===== config.mk =====
export PLATFORM = asap7
export DESIGN_NAME = load_store_unit
export DESIGN_NICKNAME = d
export VERILOG_FILES = /design/src/rtl/load_store_unit.sv
export SDC_FILE = /design/constraint.sdc
export NUM_CORES = 1
export LEC_CHECK = 0
export ABC_AREA = 0
export BUFFER_PORTS_ARGS = -buffer_cell BUFx3_ASAP7_75t_R
export CORE_MARGIN = 1.2
export CORE_UTILIZATION = 60
export CORNER = TC
export DETAILED_ROUTE_END_ITERATION = 8
export PLACE_DENSITY = 0.95
export SYNTH_ARGS = -nofsm -noshare
export SYNTH_HDL_FRONTEND = slang
export SYNTH_SLANG_ARGS = --single-unit

===== constraint.sdc =====
# times in ps, capacitances in fF
create_clock -name clk -period 970 [get_ports clk]
set_input_delay 48.5 -clock clk [delete_from_list [all_inputs] [get_ports clk]]
set_output_delay 48.5 -clock clk [all_outputs]
set_load 5 [all_outputs]

===== src/rtl/load_store_unit.sv =====
// Load/store unit: accepts one RISC-V load/store at a time, checks alignment and range,
// drives a single-cycle access to a byte-addressed data memory and returns an extended result.
module load_store_unit #(
    parameter int DATA_WIDTH = 32,
    parameter int DMEM_SIZE  = 1024
) (
    input  logic                  clk,
    input  logic                  rst_n,
    input  logic                  req_valid,
    output logic                  req_ready,
    input  logic                  req_we,
    input  logic [2:0]            req_funct3,
    input  logic [DATA_WIDTH-1:0] req_addr,
    input  logic [DATA_WIDTH-1:0] req_wdata,
    output logic                  resp_valid,
    input  logic                  resp_ready,
    output logic [DATA_WIDTH-1:0] resp_rdata,
    output logic                  resp_err,
    output logic [DATA_WIDTH-1:0] mem_addr,
    output logic [DATA_WIDTH-1:0] mem_wdata,
    output logic [2:0]            mem_read,
    output logic [1:0]            mem_write,
    input  logic [DATA_WIDTH-1:0] mem_rdata
);

    localparam int AW = DATA_WIDTH + 1;

    typedef enum logic [1:0] {IDLE, ACCESS, RESP} state_t;

    state_t                  state_reg, state_next;
    logic                    we_reg;
    logic [2:0]              funct3_reg;
    logic [DATA_WIDTH-1:0]   addr_reg;
    logic [DATA_WIDTH-1:0]   wdata_reg;
    logic [DATA_WIDTH-1:0]   resp_rdata_reg;
    logic                    resp_err_reg;

    logic                    accept;
    logic                    funct3_bad;
    logic                    misaligned;
    logic                    out_of_range;
    logic                    req_err;
    logic [2:0]              size_bytes;
    logic [AW-1:0]           last_byte;
    logic [1:0]              size_code;
    logic [DATA_WIDTH-1:0]   load_ext;

    assign accept = req_valid && (state_reg == IDLE);

    // Request validation; the range check is one bit wider so addresses near the top cannot wrap.
    always_comb begin
        funct3_bad = req_we ? (req_funct3 > 3'b010)
                            : ((req_funct3[1:0] == 2'b11) || (req_funct3 == 3'b110));
        case (req_funct3[1:0])
            2'b00:   size_bytes = 3'd1;
            2'b01:   size_bytes = 3'd2;
            default: size_bytes = 3'd4;
        endcase
        misaligned   = ((req_funct3[1:0] == 2'b01) && req_addr[0]) ||
                       ((req_funct3[1:0] == 2'b10) && (req_addr[1:0] != 2'b00));
        last_byte    = {1'b0, req_addr} + AW'(size_bytes) - AW'(1);
        out_of_range = last_byte >= AW'(DMEM_SIZE);
        req_err      = funct3_bad || misaligned || out_of_range;
    end

    always_comb begin
        case (funct3_reg)
            3'b000:  load_ext = {{(DATA_WIDTH-8){mem_rdata[7]}}, mem_rdata[7:0]};
            3'b001:  load_ext = {{(DATA_WIDTH-16){mem_rdata[15]}}, mem_rdata[15:0]};
            3'b100:  load_ext = {{(DATA_WIDTH-8){1'b0}}, mem_rdata[7:0]};
            3'b101:  load_ext = {{(DATA_WIDTH-16){1'b0}}, mem_rdata[15:0]};
            default: load_ext = mem_rdata;
        endcase
    end

    assign size_code = funct3_reg[1:0] + 2'b01;

    always_comb begin
        state_next = state_reg;
        mem_addr   = '0;
        mem_wdata  = '0;
        mem_read   = 3'b000;
        mem_write  = 2'b00;
        case (state_reg)
            IDLE: begin
                if (accept) state_next = req_err ? RESP : ACCESS;
            end
            ACCESS: begin
                mem_addr   = addr_reg;
                state_next = RESP;
                if (we_reg) begin
                    mem_write = size_code;
                    mem_wdata = wdata_reg;
                end else begin
                    mem_read = {~funct3_reg[2] && (funct3_reg[1:0] != 2'b10), size_code};
                end
            end
            RESP: begin
                if (resp_ready) state_next = IDLE;
            end
            default: state_next = IDLE;
        endcase
    end

    always_ff @(posedge clk or negedge rst_n) begin
        if (!rst_n) begin
            state_reg      <= IDLE;
            we_reg         <= 1'b0;
            funct3_reg     <= 3'b000;
            addr_reg       <= '0;
            wdata_reg      <= '0;
            resp_rdata_reg <= '0;
            resp_err_reg   <= 1'b0;
        end else begin
            state_reg <= state_next;
            if (accept) begin
                we_reg         <= req_we;
                funct3_reg     <= req_funct3;
                addr_reg       <= req_addr;
                wdata_reg      <= req_wdata;
                resp_err_reg   <= req_err;
                resp_rdata_reg <= '0;
            end else if (state_reg == ACCESS) begin
                resp_rdata_reg <= we_reg ? '0 : load_ext;
            end else if ((state_reg == RESP) && resp_ready) begin
                resp_rdata_reg <= '0;
                resp_err_reg   <= 1'b0;
            end
        end
    end

    assign req_ready  = (state_reg == IDLE);
    assign resp_valid = (state_reg == RESP);
    assign resp_rdata = resp_rdata_reg;
    assign resp_err   = resp_err_reg;

endmodule


===== asap7_excerpts/config.mk =====
# Some lines of asap7/config.mk
# The design's config.mk overrides what is set with ?=.
export DONT_USE_CELLS          = *x1p*_ASAP7* *xp*_ASAP7*
export DONT_USE_CELLS          += SDF* ICG*
export IO_PLACER_H             ?= M4
export IO_PLACER_V             ?= M5
export PLACE_DENSITY ?= 0.60
export MIN_ROUTING_LAYER       ?= M2
export MIN_CLK_ROUTING_LAYER   ?= M4
export MAX_ROUTING_LAYER       ?= M7

===== asap7_excerpts/tech.lef =====
# Some lines of asap7/lef/asap7_tech_1x_201209.lef
LAYER M1
  TYPE ROUTING ;
  DIRECTION VERTICAL ;
  PITCH 0.036 ;
  WIDTH 0.018 ;
END M1
LAYER M2
  TYPE ROUTING ;
  DIRECTION HORIZONTAL ;
  WIDTH 0.018 ;
  PITCH 0.045 0.036 ;
END M2
LAYER M3
  TYPE ROUTING ;
  DIRECTION VERTICAL ;
  PITCH 0.036 ;
  WIDTH 0.018 ;
END M3
LAYER M4
  TYPE ROUTING ;
  DIRECTION HORIZONTAL ;
  PITCH 0.048 ;
  WIDTH 0.024 ;
END M4
LAYER M5
  TYPE ROUTING ;
  DIRECTION VERTICAL ;
  PITCH 0.048 ;
  WIDTH 0.024 ;
END M5
LAYER M6
  TYPE ROUTING ;
  DIRECTION HORIZONTAL ;
  PITCH 0.064 ;
  WIDTH 0.032 ;
END M6
LAYER M7
  TYPE ROUTING ;
  DIRECTION VERTICAL ;
  PITCH 0.064 ;
  WIDTH 0.032 ;
  TYPE ROUTING ;
  DIRECTION VERTICAL ;
END M7
# Some lines of asap7/lef/asap7sc7p5t_28_R_1x_220121a.lef
SITE asap7sc7p5t
  CLASS CORE ;
  SIZE 0.054 BY 0.270 ;
END asap7sc7p5t

===== asap7_excerpts/setRC.tcl =====
# Some lines of asap7/setRC.tcl
# Resistance in kohm and capacitance in fF, per um of wire. Final timing uses extracted values instead.
set_layer_rc -layer M2 -resistance 4.62311E-02 -capacitance 1.84542E-01
set_layer_rc -layer M3 -resistance 3.63251E-02 -capacitance 1.53955E-01
set_layer_rc -layer M4 -resistance 2.03083E-02 -capacitance 1.89434E-01
set_layer_rc -layer M5 -resistance 1.93005E-02 -capacitance 1.71593E-01
set_layer_rc -layer M6 -resistance 1.18619E-02 -capacitance 1.76146E-01
set_layer_rc -layer M7 -resistance 1.25311E-02 -capacitance 1.47030E-01
set_wire_rc -signal -resistance 3.23151E-02 -capacitance 1.73323E-01
set_wire_rc -clock -resistance 5.13971E-02 -capacitance 1.44549E-01

===== asap7_excerpts/cells.lib =====
/* An excerpt, not the whole library; the values are those that the flow read. Cells: for some kinds
   of gate, the type with the most total area after synthesis of the first run. It also covers part
   of the worst setup path after layout of the first run. Some of that path's arcs have their delay
   table, in full. Units and nominal conditions, the same in each file, are given once. Everything
   else is left out. */
/* asap7/lib/NLDM/asap7sc7p5t_AO_RVT_TT_nldm_211120.lib.gz */
library (asap7sc7p5t_AO_RVT_TT_nldm_211120) {
  delay_model : table_lookup;
  capacitive_load_unit (1,ff);
  leakage_power_unit : "1pW";
  time_unit : "1ps";
  voltage_unit : "1V";
  nom_temperature : 25;
  nom_voltage : 0.7;
  operating_conditions (PVT_0P7V_25C) {
    process : 1;
    temperature : 25;
    voltage : 0.7;
  }
  cell (AO21x1_ASAP7_75t_R) {
    area : 0.08748;
    leakage_power () {
      value : 121.333;
    }
    pin (Y) {
      direction : output;
      function : "(A1 * A2) + (B)";
      max_capacitance : 46.08;
    }
    pin (A1) {
      direction : input;
      capacitance : 0.556025;
      rise_capacitance : 0.556025;
      fall_capacitance : 0.547479;
    }
    pin (A2) {
      direction : input;
      capacitance : 0.57002;
      rise_capacitance : 0.57002;
      fall_capacitance : 0.56961;
    }
    pin (B) {
      direction : input;
      capacitance : 0.570737;
      rise_capacitance : 0.56451;
      fall_capacitance : 0.570737;
    }
  }
}
/* asap7/lib/NLDM/asap7sc7p5t_INVBUF_RVT_TT_nldm_220122.lib.gz */
library (asap7sc7p5t_INVBUF_RVT_TT_nldm_211120) {
  lu_table_template (delay_template_7x7_x1) {
    variable_1 : input_net_transition;
    variable_2 : total_output_net_capacitance;
  }
  cell (BUFx2_ASAP7_75t_R) {
    area : 0.0729;
    leakage_power () {
      value : 136.426;
    }
    pin (Y) {
      direction : output;
      function : "A";
      max_capacitance : 92.16;
    }
    pin (A) {
      direction : input;
      capacitance : 0.534279;
      rise_capacitance : 0.534279;
      fall_capacitance : 0.53423;
    }
  }
  cell (BUFx3_ASAP7_75t_R) {
    area : 0.08748;
    pin (Y) {
      direction : output;
      function : "A";
      max_capacitance : 92.16;
      timing () {
        related_pin : "A";
        timing_sense : positive_unate;
        timing_type : combinational;
        cell_fall (delay_template_7x7_x1) {
          index_1 ("5, 10, 20, 40, 80, 160, 320");
          index_2 ("1.44, 2.88, 5.76, 11.52, 23.04, 46.08, 92.16");
          values ( \
            "16.6395, 18.8667, 22.6254, 29.2754, 41.9648, 67.0208, 116.975", \
            "18.3329, 20.5664, 24.3236, 30.9962, 43.6936, 68.7655, 118.733", \
            "22.0225, 24.2364, 27.9728, 34.4761, 47.1618, 72.2073, 122.171", \
            "28.2286, 30.5576, 34.4179, 41.1153, 53.6814, 78.6843, 128.637", \
            "36.802, 39.3076, 43.3931, 50.3196, 63.009, 88.0221, 137.98", \
            "48.5232, 51.374, 55.7983, 62.9923, 75.8811, 100.929, 150.946", \
            "64.3952, 67.6884, 72.6856, 80.5673, 93.6845, 118.575, 168.232" \
          );
        }
      }
    }
    pin (A) {
      direction : input;
      capacitance : 0.62959;
      rise_capacitance : 0.62959;
      fall_capacitance : 0.629566;
    }
  }
}
/* asap7/lib/NLDM/asap7sc7p5t_SEQ_RVT_TT_nldm_220123.lib */
library (asap7sc7p5t_SEQ_RVT_TT_nldm_220123) {
  cell (DFFASRHQNx1_ASAP7_75t_R) {
    area : 0.37908;
    leakage_power () {
      value : 288.555;
    }
    pin (QN) {
      direction : output;
      function : "IQN";
      max_capacitance : 46.08;
    }
    pin (CLK) {
      direction : input;
      capacitance : 0.462899;
      rise_capacitance : 0.462899;
      fall_capacitance : 0.461096;
    }
    pin (D) {
      direction : input;
      capacitance : 0.561679;
      rise_capacitance : 0.561679;
      fall_capacitance : 0.558755;
    }
    pin (RESETN) {
      direction : input;
      capacitance : 0.73979;
      rise_capacitance : 0.73979;
      fall_capacitance : 0.737324;
    }
    pin (SETN) {
      direction : input;
      capacitance : 1.07945;
      rise_capacitance : 1.07724;
      fall_capacitance : 1.07945;
    }
    ff (IQN,IQNN) {
      clear : "!SETN";
      clocked_on : "CLK";
      next_state : "!D";
      preset : "!RESETN";
    }
  }
}
/* asap7/lib/NLDM/asap7sc7p5t_SIMPLE_RVT_TT_nldm_211120.lib.gz */
library (asap7sc7p5t_SIMPLE_RVT_TT_nldm_211120) {
  lu_table_template (delay_template_7x7_x1) {
    variable_1 : input_net_transition;
    variable_2 : total_output_net_capacitance;
  }
  cell (NOR2x1_ASAP7_75t_R) {
    area : 0.08748;
    leakage_power () {
      value : 82.0628;
    }
    pin (Y) {
      direction : output;
      function : "(!A * !B)";
      max_capacitance : 46.08;
      timing () {
        related_pin : "B";
        timing_sense : negative_unate;
        timing_type : combinational;
        cell_fall (delay_template_7x7_x1) {
          index_1 ("5, 10, 20, 40, 80, 160, 320");
          index_2 ("0.72, 1.44, 2.88, 5.76, 11.52, 23.04, 46.08");
          values ( \
            "7.43746, 9.9339, 14.7059, 24.0768, 42.7838, 80.1094, 154.764", \
            "9.06089, 11.5417, 16.4448, 25.7787, 44.5342, 81.8424, 156.466", \
            "11.6821, 14.8341, 19.867, 29.299, 48.0189, 85.2409, 159.968", \
            "15.2783, 19.5744, 26.2043, 36.3938, 55.0684, 92.5107, 166.811", \
            "20.1884, 25.9605, 35.1044, 48.7026, 69.7167, 107.044, 181.205", \
            "26.9752, 34.8514, 47.2917, 66.0905, 94.0984, 135.964, 210.14", \
            "36.3657, 47.0843, 63.6853, 89.4632, 127.108, 184.665, 268.804" \
          );
        }
      }
    }
    pin (A) {
      direction : input;
      capacitance : 1.00136;
      rise_capacitance : 0.963743;
      fall_capacitance : 1.00136;
    }
    pin (B) {
      direction : input;
      capacitance : 1.01718;
      rise_capacitance : 1.01718;
      fall_capacitance : 1.01471;
    }
  }
  cell (OR3x1_ASAP7_75t_R) {
    area : 0.08748;
    pin (Y) {
      direction : output;
      function : "(A) + (B) + (C)";
      max_capacitance : 46.08;
      timing () {
        related_pin : "C";
        timing_sense : positive_unate;
        timing_type : combinational;
        cell_rise (delay_template_7x7_x1) {
          index_1 ("5, 10, 20, 40, 80, 160, 320");
          index_2 ("0.72, 1.44, 2.88, 5.76, 11.52, 23.04, 46.08");
          values ( \
            "14.2553, 17.3658, 23.2396, 34.7111, 57.4736, 102.87, 193.593", \
            "16.0139, 19.159, 25.0419, 36.5235, 59.279, 104.677, 195.392", \
            "19.1532, 22.2542, 28.1275, 39.6234, 62.4006, 107.812, 198.546", \
            "23.645, 26.787, 32.7036, 44.2243, 67.0239, 112.446, 203.179", \
            "29.68, 32.863, 38.6719, 50.3791, 73.158, 118.585, 209.32", \
            "37.4762, 40.8174, 46.7366, 58.2082, 81.0515, 126.735, 217.438", \
            "46.9761, 50.6463, 56.7742, 68.2082, 91.0297, 136.649, 227.424" \
          );
        }
      }
    }
    pin (A) {
      direction : input;
      capacitance : 0.591509;
      rise_capacitance : 0.591509;
      fall_capacitance : 0.589412;
    }
    pin (B) {
      direction : input;
      capacitance : 0.553062;
      rise_capacitance : 0.541743;
      fall_capacitance : 0.553062;
    }
    pin (C) {
      direction : input;
      capacitance : 0.553348;
      rise_capacitance : 0.540973;
      fall_capacitance : 0.553348;
    }
  }
  cell (XNOR2x2_ASAP7_75t_R) {
    area : 0.16038;
    leakage_power () {
      value : 236.537;
    }
    pin (Y) {
      direction : output;
      function : "(A * B) + (!A * !B)";
      max_capacitance : 92.16;
    }
    pin (A) {
      direction : input;
      capacitance : 0.972655;
      rise_capacitance : 0.968393;
      fall_capacitance : 0.972655;
    }
    pin (B) {
      direction : input;
      capacitance : 0.940348;
      rise_capacitance : 0.940348;
      fall_capacitance : 0.83577;
    }
  }
}

* Use of the excerpt's cells after synthesis of the first run
** Instances and area
- DFFASRHQNx1 :: count 103, area of all instances 39.045 um2
- NOR2x1 :: count 152, area of all instances 13.297 um2
- AO21x1 :: count 119, area of all instances 10.410 um2
- XNOR2x2 :: count 26, area of all instances 4.170 um2
- BUFx2 :: count 49, area of all instances 3.572 um2
- OR3x1 :: count 14, area of all instances 1.225 um2
- BUFx3 :: count 8, area of all instances 0.700 um2
- types not in the excerpt (37) :: count 364, area of all instances 37.558 um2
- total :: count 835, area of all instances 109.977 um2

* Cell delays on the worst setup path of the routed design of the first run
With extracted wires. A load is pins plus wire; the timer also models wire resistance, so a delay can differ from the table's value at that load.
** Launch
- Path kind :: register to output
- Clock arrival at the launching flip-flop :: 64.5 ps
** Arc by arc
- DFFASRHQNx1 :: pins CLK -> QN, edges rise -> fall, wire delay to the input 0.0 ps, input slew 28.2 ps, load capacitance 4.94 fF, cell delay 83.9 ps
- INVx1 :: pins A -> Y, edges fall -> rise, wire delay to the input 0.6 ps, input slew 54.2 ps, load capacitance 3.08 fF, cell delay 32.8 ps
- OR3x1 :: pins C -> Y, edges rise -> rise, wire delay to the input 0.1 ps, input slew 39.6 ps, load capacitance 0.64 fF, cell delay 23.2 ps
- BUFx3 :: pins A -> Y, edges rise -> rise, wire delay to the input 0.0 ps, input slew 10.7 ps, load capacitance 39.09 fF, cell delay 56.6 ps
- NOR2x1 :: pins B -> Y, edges rise -> fall, wire delay to the input 23.4 ps, input slew 148.6 ps, load capacitance 0.94 fF, cell delay 28.3 ps
- BUFx3 :: pins A -> Y, edges fall -> fall, wire delay to the input 0.1 ps, input slew 31.8 ps, load capacitance 5.34 fF, cell delay 30.9 ps
** At the end point
- Arrival :: 345.2 ps
- Required time :: 921.5 ps
- Path slack :: 576.3 ps

==> flow_metrics.tcl, run 1 <==
set metrics [dict create \
    status "finished, violations left" \
    violations "negative hold slack" \
    htree_num_levels 3 \
    rows 49 \
    syn_area_um2 110 \
    ys_seq_area_share_pct 35.5 \
    die_h_um 15.9 \
    worst-setup-path-type "flip-flop to primary output" \
    start_kind "flip-flop" \
    cp_data_arrival_time_ps 345 \
    synth_top_area_share_pct 35.5 \
    clock_sinks 103 \
    grt_max_degree 137 \
    coreArea_um2 178 \
    track_usage_pct 12.7 \
    powerDensity_mw_per_mm2 2480 \
    fillers 843 \
    grt_pass1_vias 8298 \
    die_area_um2 254 \
    start_util_pct 61.8 \
    die_x_um 15.9 \
    drtIter0Drc 339 \
    end_kind "primary output" \
    max_stage_delay_ps 84 \
    fmax_mhz 2540 \
    slowest_stage "DFFASRHQNx1" \
    yosys.area.top_type "DFFASRHQNx1" \
    avgSynthCellArea_um2 0.132 \
    pwr-share-clk_pct 21.0 \
    path_cells "INVx1 > OR3x1 > BUFx3 > NOR2x1 > BUFx3" \
    hpwl_um 2020 \
    wl_m3_um 1420 \
    n_antenna_cell 0 \
    cts.clk_slew.worst_paths_ps 32 \
    insertion_delay_ps 65 \
    vias 9269 \
    tns_ps 0 \
    drv_cap 0 \
    cts_buffers 9 \
    combPwrFrac_pct 36.9 \
    p_sw_share_pct 37.5 \
    final_common_cell "BUFx3" \
    timing.final.crit_period_ps 394 \
    wl_m2_um 820 \
    crit_path_frequent_cell "BUFx3" \
    synthArstFlopShare_pct 100 \
    rsz0062_at_grt "no" \
    switchingPower_mw 0.125 \
    cts_root_buf "BUFx4" \
    total_leakage_power_nw 103 \
    finalSetupViolCount 0 \
    clk_path_buf_depth 2 \
    critical_path.max_fanout 33 \
    ff2ff_path_depth 4 \
    syn2layout_area_growth_pct 22.6 \
    ys_ff_latch 103 \
    hold_viol 1 \
    skew_ps 3.81 \
    yosys-top-cells-area "DFFASRHQNx1, NOR2x1, AO21x1, AO32x1, XNOR2x2" \
    dr.pass1.iters 4 \
    wirelength_um 2760 \
    wl_per_cell_um 2.23 \
    ys_types 44 \
    peakVddDrop_mv 1.13 \
    io_pins 208 \
    viasPerCell 7.49 \
    yosys_warnings 1 \
    drc 0 \
    p_seq_share_pct 42.0 \
    cts_tree "built" \
    drive_above_1_share_pct 33.6 \
    intPower_mw 0.209 \
    worstMarginPinSlew_ps 301 \
    slew-limit-headroom_pct 5.95 \
    fin_hold_ws_ps -0.744 \
    syn_inst 835 \
    grt_pass1_wl_um 4160 \
    overflow 0 \
    gp_congestion 0.547 \
    required_ps 922 \
    portBuffers 207 \
    synth-main-ff-cell "DFFASRHQNx1" \
    layout_common_cells "BUFx3, NOR2x1, AO21x1" \
    slew_viol_final 0 \
    drtAntennaViolNets 0 \
    final_nets 1239 \
    wl_m4_um 390 \
    min_period_over_period_pct 40.6 \
    hold_class "primary input to asynchronous set/reset pin" \
]
## through the flow
| step | area [um2] | setup WS [ps] | utilization, % | power (mW) | std cells |
|---|---|---|---|---|---|
| 2_1_floorplan | 114 | 557 | - | 0.240 | 937 |
| 3_3_place_gp | 130 | 522 | 73.1 | 0.259 | 1179 |
| 3_5_place_dp | 130 | 519 | 73.1 | 0.261 | 1179 |
| 4_1_cts | 135 | 584 | 75.6 | 0.331 | 1233 |
| 5_1_grt | 135 | 567 | 75.8 | 0.344 | 1237 |
| 6_report | 135 | 576 | 75.8 | 0.334 | 1237 |
## Yosys cell counts, types with 8 or more instances
master and instances:
AND4x1 10, BUFx2 49, AO21x1 119, AO32x1 38, NAND3x1 8, NOR2x1 152, AND3x1 18, OR4x1 29
NAND2x1 27, OA211x2 11, DFFASRHQNx1 103, AND2x2 19, OR5x1 13, OR3x1 14, XOR2x2 15, XNOR2x2 26
INVx1 68, OA21x2 22, OAI21x1 16, BUFx3 8
## worst paths after layout
kind | start | endpoint | slack, ps
min in group clk | req_addr[2] | addr_reg[2] | 3
max | state_reg[1] | mem_wdata[20] | 576
min reg2reg | resp_rdata[4] | resp_rdata[4] | 67
max in group asynchronous | rst_n | addr_reg[18] | 807
min | rst_n | wdata_reg[13] | -0.7
max reg2reg | state_reg[0] | addr_reg[16] | 635
## cells by family after synthesis
group / synth area share (%)
simple gates: 26.7
compound gates: 23.7
buf+inv: 8.05
flops: 35.5
xor+xnor: 5.98
other cells: 0.0398
## critical path: cells and delay by family (launching register included)
kind	cells	cell delay [ps]
buf+inv	3	120
flops	1	84
simple gates	2	52
## cell type report
type	count	area, um2	share of cell area, %
Clock buffer	12	1.40	1.04
Clock inverter	3	0.306	0.227
Inverter	68	2.97	2.21
Multi-Input combinational cell	595	62.0	46.0
Sequential cell	103	39.0	29.0
Tap cell	98	2.86	2.12
Tie cell	103	4.51	3.34
Timing Repair Buffer	255	21.7	16.1
## power groups by stage
stage | sequential, mW | clock (mW) | combinational [mW]
2_1_floorplan | 0.141 | 0 | 0.0987
3_3_place_gp | 0.143 | 0 | 0.116
3_5_place_dp | 0.143 | 0 | 0.118
4_1_cts | 0.140 | 0.0700 | 0.121
5_1_grt | 0.142 | 0.0738 | 0.128
6_report | 0.141 | 0.0703 | 0.124
## repair_timing
item,4_1_cts,5_1_grt
setup buffers,0,0
endpoints found under the hold margin,70,4
hold buffers,39,4
gates resized for setup,0,0
## per-layer routing
| layer | vias to the layer above | GRT usage, % | share of wire, % |
|---|---|---|---|
| M1 | 3427 | - | - |
| M2 | 4901 | 27.7 | 30 |
| M3 | 810 | 27.2 | 52 |
| M4 | 131 | 2.81 | 14 |
| M5 | 0 | 3.66 | 4.7 |
| M6 | 0 | 0 | 0 |
| M7 | - | 0 | 0 |
No activity file was read; power rests on OpenSTA's default activity.
==> inputs of run 2 (changes only) <==
Settings changed: ABC_AREA 0 to 1, CORE_UTILIZATION 60 to 55, PLACE_DENSITY 0.95 to 0.89.
Clock period 970 ps to 410 ps, I/O delays scaled along.
==> run 2 against run 1 <==
Compared with the run above: the flow now finishes without violations; cell count up 16%; clock power up 140%; cell area up 8.2%; register-to-register slack worse by 550 ps; area after synthesis down 2.1%; sequential share of layout area down 2.2 points; worst hold slack better by 3.2 ps; non-clock buffer count up 162; largest cell class unchanged; highest routed layer unchanged.
==> flow_metrics.tcl, run 2 <==
set metrics [dict create \
    timing.final.crit_period_ps 383 \
    die_x_um 16.4 \
    grt_pass1_vias 8996 \
    wl_m4_um 383 \
    required_ps 390 \
    grt_max_degree 140 \
    slew_viol_final 0 \
    insertion_delay_ps 68 \
    start_util_pct 56.1 \
    finalSetupViolCount 0 \
    dr.pass1.iters 4 \
    hpwl_um 1940 \
    clock_sinks 103 \
    post-cts-setup-buffers 0 \
    multiInputGateArea_um2 59.1 \
    io_pins 208 \
    portBuffers 207 \
    slew-limit-headroom_pct 24.1 \
    worstMarginPinSlew_ps 243 \
    critical_path.max_fanout 34 \
    gp_congestion 0.557 \
    dp.cells 1209 \
    syn_inst 852 \
    drtAntennaViolNets 0 \
    cts.clk_slew.worst_paths_ps 31 \
    overflow 0 \
    skew_ps 5.53 \
    min_period_over_period_pct 93.3 \
    die_h_um 16.4 \
    ff_latch_area_um2 39.0 \
    hold_class "primary input to asynchronous set/reset pin" \
    hold_viol 0 \
    maxUsedRoutingLayer "M5" \
    wirelength_um 2850 \
    rrSetupSlack_ps 89 \
    syn2layout_area_growth_pct 35.6 \
    stdcell_count 1429 \
    ys_seq_area_share_pct 36.3 \
    cts_root_buf "BUFx4" \
    htree_num_levels 3 \
    final_common_cell "BUFx3" \
    synth-main-ff-cell "DFFASRHQNx1" \
    vias 9488 \
    track_usage_pct 12.9 \
    yosys_warnings 1 \
    peakVddDrop_mv 2.28 \
    wl_m3_um 1490 \
    status "complete, no violations" \
    coreArea_um2 192 \
    drc 0 \
    worst-setup-path-type "flip-flop to primary output" \
    powerDensity_mw_per_mm2 5580 \
    synthArstFlopShare_pct 100 \
    fmax_mhz 2610 \
    avgSynthCellArea_um2 0.126 \
    wl_m2_um 862 \
    yosys-top-cells-area "DFFASRHQNx1, NOR2x1, AO21x1, XOR2x2, OAI21x1" \
    n_antenna_cell 0 \
    cts_buffers 9 \
    rows 51 \
    total_leakage_power_nw 111 \
    synthTopCellsByCount "NOR2x1, AO21x1, DFFASRHQNx1, INVx1, BUFx2" \
    end_kind "primary output" \
    wl_per_cell_um 2.00 \
    ys_types 33 \
    start_kind "flip-flop" \
    die_area_um2 269 \
    final_nets 1426 \
    rsz0062_at_grt "no" \
    grt_pass1_wl_um 4480 \
    synth.most_common_cell "NOR2x1" \
    synth_top_area_share_pct 36.3 \
    cts_resized 0 \
    yosys.area.top_type "DFFASRHQNx1" \
    clk_path_buf_depth 2 \
    fillers 864 \
    syn_area_um2 108 \
    viasPerCell 6.64 \
    drtIter0Drc 339 \
    tns_ps 0 \
    drive_above_1_share_pct 38.9 \
    cp_data_arrival_time_ps 362 \
    cts_tree "built" \
    drv_cap 0 \
    layout_common_cells "BUFx3, NOR2x1, BUFx2" \
    ys_ff_latch 103 \
]
==> run 2: repair_timing <==
item	CTS	global route
hold buffers	203	1
hold endpoints to repair	163	1
endpoints found under the setup margin	0	0
==> run 2: metal layers <==
| layer | up-vias | track usage (%) |
|---|---|---|
| M7 | - | 0 |
| M1 | 3566 | - |
| M2 | 4992 | 27.4 |
| M4 | 136 | 3.32 |
| M6 | 0 | 0 |
| M5 | 0 | 3.08 |
| M3 | 794 | 28.6 |
==> run 2: report_power, final <==
group / leakage (nW) / internal (mW) / switching (mW) / total, mW
Clock: 2.15 / 0.0593 / 0.109 / 0.168
Combinational: 92.7 / 0.159 / 0.172 / 0.331
Sequential: 16.6 / 0.274 / 0.0406 / 0.315
Total: 111 / 0.493 / 0.321 / 0.814
==> run 2: layout make-up <==
cell class | count | area share [%]
Sequential cell | 103 | 26.8
Clock buffer | 10 | 0.769
Inverter | 103 | 3.14
Timing Repair Buffer | 417 | 23.1
Tie cell | 103 | 3.09
Multi-Input combinational cell | 585 | 40.5
Clock inverter | 6 | 0.570
Tap cell | 102 | 2.04
==> run 2: worst max-delay path, cell delays in order (launching register included) <==
cell and delay [ps]:
DFFASRHQNx1 83, INVx1 28, NOR2x1 18, BUFx3 45, INVx2 17, BUFx6f 37, NOR2x1 22, BUFx3 28
==> run 2: kinds of logic after synthesis <==
group	Yosys count	share of synthesized area, %
xor+xnor	44	6.58
other cells	1	0.0406
buf+inv	163	8.74
compound gates	235	22.2
simple gates	306	26.2
flops	103	36.3
==> run 2: path summary, 6_finish.rpt <==
kind / startpoint / to / cells after the start
max in group asynchronous: rst_n / wdata_reg[30] / 4
min reg2reg: resp_rdata[25] / resp_rdata[25] / 2
min: rst_n / wdata_reg[15] / 3
max reg2reg: funct3_reg[1] / resp_rdata[15] / 5
max: state_reg[1] / mem_addr[25] / 7
min in group clk: req_wdata[28] / wdata_reg[28] / 4
==> run 2: stage by stage <==
step           setup WS, ps  util, %  cell area, um2  hold slack (ps)  power (mW)
2_1_floorplan          82.3        -             112           -0.663       0.553
3_3_place_gp           59.2     67.3             129             43.7       0.597
3_5_place_dp           53.8     67.3             129             43.9       0.600
4_1_cts                32.7     76.0             146           0.0599       0.807
5_1_grt                10.8     76.1             146           0.0588       0.840
6_report               27.3     76.1             146             2.49       0.814
==> inputs of run 3 (changes only) <==
Settings changed: BUFFER_PORTS_ARGS -buffer_cell BUFx3_ASAP7_75t_R to default, CORE_UTILIZATION 55 to 60, CTS_CLUSTER_DIAMETER from default to 15, DONT_BUFFER_PORTS from default to 1, PLACE_DENSITY 0.89 to 0.84.
==> run 3 against run 2 <==
Compared with the run above: fmax grew 4.6%; largest cell class unchanged; via count rose by 0.32%; non-clock buffer count decreased by 77; register-to-register slack lost 44 ps; cell count is 5.7% lower; global-route usage is 0.69 points lower.
==> flow_metrics.tcl, run 3 (same netlist as run 2, synthesis figures left out) <==
set metrics [dict create \
    dr.pass1.iters 4 \
    wl_per_cell_um 2.23 \
    wirelength_um 3010 \
    insertion_delay_ps 70 \
    cp_top_family "buffers and inverters" \
    grt_max_degree 140 \
    slew_viol_final 0 \
    die_h_um 15.8 \
    timing.final.crit_period_ps 366 \
    critPathBufInv 2 \
    max_stage_delay_ps 83 \
    required_ps 390 \
    track_usage_pct 12.2 \
    worst-setup-path-type "flip-flop to primary output" \
    cts_tree "built" \
    slowest_stage "DFFASRHQNx1" \
    clock_sinks 103 \
    final_common_cell "BUFx2" \
    cts.clk_slew.worst_paths_ps 34 \
    min_period_over_period_pct 89.2 \
    n_antenna_cell 0 \
    drtAntennaViolNets 0 \
    worstMarginPinSlew_ps 308 \
    hold_viol 0 \
    clk_path_buf_depth 2 \
    cts_root_buf "BUFx4" \
    drc 0 \
    vias 9518 \
    fmax_mhz 2730 \
    die_area_um2 249 \
    cts-hold-fix-buffers 203 \
    rows 49 \
    viasPerCell 7.06 \
    coreArea_um2 176 \
    finalSetupViolCount 0 \
    stdcell_area_um2 137 \
    skew_ps 6.50 \
    status "complete, no violations" \
    tns_ps 0 \
    overflow 0 \
    grt_pass1_wl_um 3940 \
    syn2layout_area_growth_pct 27.4 \
    hold_class "primary input to flip-flop" \
    path_cells "INVx1 > OR3x1 > BUFx3 > NOR2x1" \
    start_kind "flip-flop" \
    die_x_um 15.8 \
    drv_cap 0 \
    place_area_um2 111 \
    hpwl_um 1750 \
    grt_pass1_vias 7934 \
    portBuffers 0 \
    start_util_pct 61.0 \
    htree_num_levels 3 \
    setup_ws_ps 44.1 \
    layout_common_cells "BUFx2, NOR2x1, AO21x1" \
    rsz0062_at_grt "no" \
    slew-limit-headroom_pct 3.76 \
    gp_congestion 0.573 \
    drtIter0Drc 362 \
    end_kind "primary output" \
    cp_data_arrival_time_ps 345 \
    peakVddDrop_mv 2.65 \
    cts_buffers 9 \
    pre_cts_ws_ps 71.4 \
    total_leakage_power_nw 90.1 \
    io_pins 208 \
    critical_path.max_fanout 34 \
    post-cts-setup-buffers 0 \
    drive_above_1_share_pct 35.1 \
    powerDensity_mw_per_mm2 6120 \
    final_nets 1349 \
]
==> run 3: changes by cell type in the layout (fill, tap and decap cells not counted), sizes merged <==
cell	before	now
BUF	427	349
INV	108	109
==> run 3: worst paths after layout <==
kind                               from        endpoint  slack, ps  depth (start not counted)
hold / removal             req_addr[12]    addr_reg[12]          1                          4
min in group asynchronous         rst_n  resp_rdata[18]         13                          4
hold reg to reg                resp_err        resp_err         72                          2
setup reg to reg           state_reg[0]    addr_reg[29]         45                          5
setup / recovery           state_reg[1]   mem_wdata[21]         44                          4
max in group asynchronous         rst_n    addr_reg[17]        334                          4
==> run 3: per-layer routing <==
layer / up-vias / part of all wire [%] / track usage (%) / wire (um)
M3: 999 / 51 / 25.7 / 1520
M4: 186 / 15 / 3.85 / 441
M2: 4916 / 28 / 26.0 / 840
M7: - / 0 / 0 / 0
M6: 0 / 0.067 / 0 / 2
M1: 3413 / - / - / -
M5: 4 / 6.6 / 4.14 / 197
==> run 3: report_power, final <==
group / switching (mW) / internal, mW / total [mW]
Sequential: 0.0425 / 0.274 / 0.317
Combinational: 0.175 / 0.183 / 0.358
Clock: 0.113 / 0.0519 / 0.165
Total: 0.331 / 0.509 / 0.840
==> run 3: stage by stage <==
step                total power [mW]  std cells  hold slack (ps)  util, %
finish                         0.840       1348             1.15     77.7
global route                   0.862       1348            -1.09     77.7
CTS                            0.801       1216            -27.1     72.3
detailed placement             0.559        997            0.902     62.7
global placement               0.556        997            0.978     62.7
floorplan                      0.553        954           -0.663        -
==> run 3: tightest hold or removal path: stages <==
cell and delay, ps:
BUFx2 15, BUFx2 18, AO21x1 20, BUFx2 18
==> run 3: layout make-up <==
class	instances	area [um2]
clock buffer	9	0.919
inverter	103	4.58
multi-input combinational	585	59.1
clock inverter	7	0.948
tie	103	4.51
timing repair buffer	340	25.2
fill	735	39.3
sequential	103	39.0
tap	98	2.86
